## src/rtl/score_tracker.sv

```systemverilog
// score_tracker: run/game-over FSM that accumulates the score on frame ticks and commits the high score after a game-over delay.
module score_tracker #(
  parameter int FRAME_PER_POINT = 6,
  parameter int HI_DELAY_FRAMES = 60,
  parameter int SCORE_MAX       = 9999
) (
  input  logic        clk,
  input  logic        reset,
  input  logic        frame_tick,
  input  logic        start,
  input  logic        hit,
  output logic [31:0] score,
  output logic [31:0] score_hi,
  output logic        running,
  output logic        game_over,
  output logic        hi_update
);
  localparam int FW = $clog2(FRAME_PER_POINT + 1);
  localparam int DW = $clog2(HI_DELAY_FRAMES + 1);
  typedef enum logic [1:0] {IDLE, RUN, OVER} state_t;
  state_t          state;
  logic [FW-1:0]   frame_cnt;
  logic [DW-1:0]   delay_cnt;
  always_ff @(posedge clk) begin
    if (reset) begin
      state     <= IDLE;
      score     <= '0;
      score_hi  <= '0;
      frame_cnt <= '0;
      delay_cnt <= '0;
      running   <= 1'b0;
      game_over <= 1'b0;
      hi_update <= 1'b0;
    end else begin
      hi_update <= 1'b0;
      case (state)
        IDLE: if (start) begin
          state     <= RUN;
          score     <= '0;
          frame_cnt <= '0;
          running   <= 1'b1;
        end
        RUN: if (hit) begin
          state     <= OVER;
          running   <= 1'b0;
          game_over <= 1'b1;
          delay_cnt <= '0;
        end else if (frame_tick) begin
          frame_cnt <= (frame_cnt == FW'(FRAME_PER_POINT - 1)) ? '0 : frame_cnt + 1'b1;
          if (frame_cnt == FW'(FRAME_PER_POINT - 1) && score < 32'(SCORE_MAX))
            score <= score + 32'd1;
        end
        OVER: if (frame_tick) begin
          delay_cnt <= delay_cnt + 1'b1;
          // the tick that completes the delay returns to IDLE and commits a strictly better score
          if (delay_cnt == DW'(HI_DELAY_FRAMES - 1)) begin
            state     <= IDLE;
            game_over <= 1'b0;
            if (score > score_hi) begin
              score_hi  <= score;
              hi_update <= 1'b1;
            end
          end
        end
        default: state <= IDLE;
      endcase
    end
  end
endmodule
```

## config.mk

```make
export PLATFORM = ihp-sg13g2
export DESIGN_NAME = score_tracker
export DESIGN_NICKNAME = d
export VERILOG_FILES = /design/src/rtl/score_tracker.sv
export SDC_FILE = /design/constraint.sdc
export NUM_CORES = 1
export LEC_CHECK = 0
export ABC_AREA = 1
export CORE_AREA = 20 20 177 180
export CTS_BUF_LIST = sg13g2_buf_16
export DETAILED_ROUTE_END_ITERATION = 8
export DIE_AREA = 0 0 197 200
export DONT_BUFFER_PORTS = 1
export GPL_TIMING_DRIVEN = 0
export SLEW_MARGIN = 20
export SYNTH_ARGS = -nofsm -noshare
export SYNTH_HDL_FRONTEND = slang
export SYNTH_SLANG_ARGS = --single-unit
export TNS_END_PERCENT = 50
```

## constraint.sdc

```tcl
create_clock -name clk -period 1.6 [get_ports clk]
set_clock_uncertainty 0.15 [all_clocks]
set_input_delay 0.32 -clock clk [delete_from_list [all_inputs] [get_ports clk]]
set_output_delay 0.32 -clock clk [all_outputs]
set_load 0.05 [all_outputs]
```

==> metrics.md <==
| Metric | Value |
|---|---|
| Status | `finished with violations` |
| Failing checks | `fanout limit, setup timing` |
| Area Overhead vs Synth | `31.5%` |
| Initial antenna violation count | `0` |
| DP Cell Count | `708` |
| WL Metal3 | `8370 um` |
| Min Tclk post-route | `1.84 ns` |
| Share of cells above drive strength 1 | `0.375` |
| Post-synthesis sequential area ratio | `0.453` |
| Crit Path Max Fanout | `8` |
| Worst IR drop on VDD | `0.00805 V` |
| Top-Level Pins | `slightly above 70` |
| Final hold vios | `0` |
| MaxCap Viol Count | `0` |
| Tap Cells | `0` |
| Synth area leaders | `dfrbpq_1 (45%), nand2_1 (10%), nand2_2 (5.2%), inv_1 (4.5%), nand3_1 (4.4%)` |
| Startpoint types | `flip-flop` |
| Ant. Diodes | `0` |
| Metal4 wire length | `506 um` |
| PD cells | `495 nW/um^2` |
| Reg clk slew, reported paths | `0.02 ns` |
| Routability congestion estimate | `0.489` |
| Worst Hold Class | `flip-flop to flip-flop` |
| Setup WS post-layout | `-0.244 ns` |
| Chip height | `200 um` |
| Die ar. | `39,400 um^2` |
| Warnings, synthesis | `1` |
| Most frequent cells after synthesis | `nand2_1 (122), dfrbpq_1 (78), inv_1 (70)` |
| CTS tree | `built` |
| Most used DFF post-synth | `dfrbpq_1` |
| Global-route wire length before repair | `28,500 um` |
| Grt ovf | `0` |
| Max incr delay on CP | `0.27 ns` |
| Post-DR wirelength/cell | `24.7 um` |
| Layout Nets | `763` |
| Dpl ws | `-0.625 ns` |
| Min Hold Slack | `0.139 ns` |
| Max-slew violations | `0` |
| Port buffer count | `0` |
| Highest metal used | `Metal4` |
| Syn Area/Cell | `13.9 um^2` |
| Slew HR | `0.883` |
| Critical path's top delay family | `simple AND/OR/NAND/NOR gates` |
| DR vias/cell | `5.38` |
| Critical path class | `flip-flop to flip-flop` |
| Crit-path slowest cell | `dfrbpq_2` |
| Most used cell, CP | `nand2_2` |
| Highest clock rate | `~540 MHz` |
| Gr usage total | `0.0648` |
| Crit path arrival time | `1.79 ns` |
| Initial DRC count | `220` |
| Drt pass-1 iters | `4` |
| Cell area after synthesis | `8440 um^2` |
| Cell taking the most area after synthesis | `dfrbpq_1` |
| CTS Root Cell | `buf_16` |
| Crit path required time | `approximately 1.5 ns` |
| DRT Metal2 WL | `10,000 um` |
| CTS max path bufs | `2` |
| Number of synthesized register bits | `between 70 and 80` |
| DP Wirelength | `14,600 um` |
| Max-fanout violation count | `1` |
| Critical path capture point type | `flip-flop` |
| Final setup vio count | `45` |
| Clock Latency Late Sink | `0.22 ns` |
| Num rows | `41` |
| CTS Buf Count | `17` |
| Pwr Total | `5.49 mW` |
| Period utilization | `1.15` |
| Bufs and invs on worst path | `5` |
| Worst Max-Slew Pin Slew | `roughly 0.29 ns` |
| DR vias | `4,124` |
| Largest net degree at the start of global routing | `17` |
| DIE WIDTH | `around 200 um` |
| RSZ-0062 raised after global routing | `yes` |
| Post-Route WL | `approximately 19,000 um` |
| Post-CTS Hold Buffers | `0` |
| Vias in the first global route | `4,231` |
| Non-filler cells in the finished layout | `766` |
| Netlist cell types | `32` |
| Cell count after synthesis | `609` |
| CP Cell Sequence | `inv_4, nand2_2, o21ai_1, nor3_2, nand3b_1, nor2_2, nand2_2, inv_4, nand2_2, nand3_1, buf_8, nand2_2, buf_8, buf_16, nand2_2, nor2b_2` |
| Clock sinks | `78` |
| H-tree Lvls | `4` |
| Starting density of the core | `0.348` |
| Post-synth top area share | `0.453` |
| Top-count cell post-synth | `nand2_1` |
| Fill count | `between 1,000 and 1,500` |
| Pleak | `888 nW` |
| Drt drc | `0` |
| DRT antenna net count | `0` |
| Core area | `about 24,000 um^2` |
cell type report:
type	count	area, um^2	area share
repair buffers	53	775	0.0699
plain buffers	24	334	0.0301
tie cells	78	566	0.0510
clock inverters	10	54.4	0.00491
clock buffers	17	771	0.0695
multi-input cells	418	4110	0.371
flip-flops and latches	78	3930	0.355
inverters	88	548	0.0494
flip-flops by register name, indices dropped and copies added (netlist names):
register / cells
score: 32
score_hi: 32
delay_cnt: 6
frame_cnt: 3
state: 2
game_over: 1
hi_update: 1
running: 1
metal layers:
layer | vias up | track usage
Metal5 | - | 0
Metal1 | 2219 | -
Metal4 | 0 | 0
Metal3 | 70 | 0.104
Metal2 | 1835 | 0.162
worst min-delay path, stage by stage (launching register included):
cell	delay, ns
dfrbpq_1	0.17
a21oi_1	0.05
nor3_1	0.04
kinds of logic (layout without fill, tap and decap cells):
group                     count (synthesis)  in the layout  share of synthesized area
xor gates and xnor gates                  2              2                    0.00344
buffers and inverters                   112            192                     0.0968
DFF                                      78             78                      0.453
other                                     1             78                   0.000860
AOI/OAI and AO/OA                        67             67                     0.0759
and+or+nand+nor                         349            349                      0.370
through the flow:
| stage | TNS [ns] | util | instance area [um^2] |
|---|---|---|---|
| 2_1_floorplan | 0 | - | 9070 |
| 3_3_place_gp | -17.99 | 0.374 | 9070 |
| 3_5_place_dp | -30.14 | 0.380 | 9230 |
| 4_1_cts | -7.93 | 0.448 | 10900 |
| 5_1_grt | -13.83 | 0.457 | 11100 |
| 6_report | -7.82 | 0.457 | 11100 |
cell usage in the layout (no fill, tap or decap), types with 10 or more instances in the layout:
cell      synthesis  layout
a21oi_1          31      23
a21oi_2           2      10
buf_1             8      38
buf_16            0      24
buf_2             8      14
buf_8             6      14
dfrbpq_1         78      16
dfrbpq_2          0      62
inv_1            70      68
inv_2            17      26
nand2_1         122     106
nand2_2          40      56
nand3_1          41      41
nor2_1           40      34
nor2_2            9      15
nor2b_2          29      30
nor3_1           39      20
nor3_2            2      21
o21ai_1          25      25
tiehi             1      78
worst paths after layout:
| path | from | slack [ns] | end | depth (start not counted) |
|---|---|---|---|---|
| worst max register to register | score_hi[26]$_SDFFE_PP0P_ | -0.24 | score_hi[2]$_SDFFE_PP0P_ | 16 |
| worst max-delay path | score_hi[26]$_SDFFE_PP0P_ | -0.24 | score_hi[2]$_SDFFE_PP0P_ | 16 |
| worst min register to register | delay_cnt[1]$_SDFFE_PP0P_ | 0.14 | delay_cnt[1]$_SDFFE_PP0P_ | 2 |
| worst min-delay path | delay_cnt[1]$_SDFFE_PP0P_ | 0.14 | delay_cnt[1]$_SDFFE_PP0P_ | 2 |
repair_timing:
action                                  in CTS  in global routing
pin swaps                                   24                 17
setup buffers                               30                  2
endpoints found under the setup margin      67                 67
gates resized for setup                    108                 38
power breakdown:
group          internal (mW)  switching [mW]
clock network           1.55           0.692
registers               2.68          0.0345
logic                  0.246           0.281
Power figures use the tool's default switching activity.
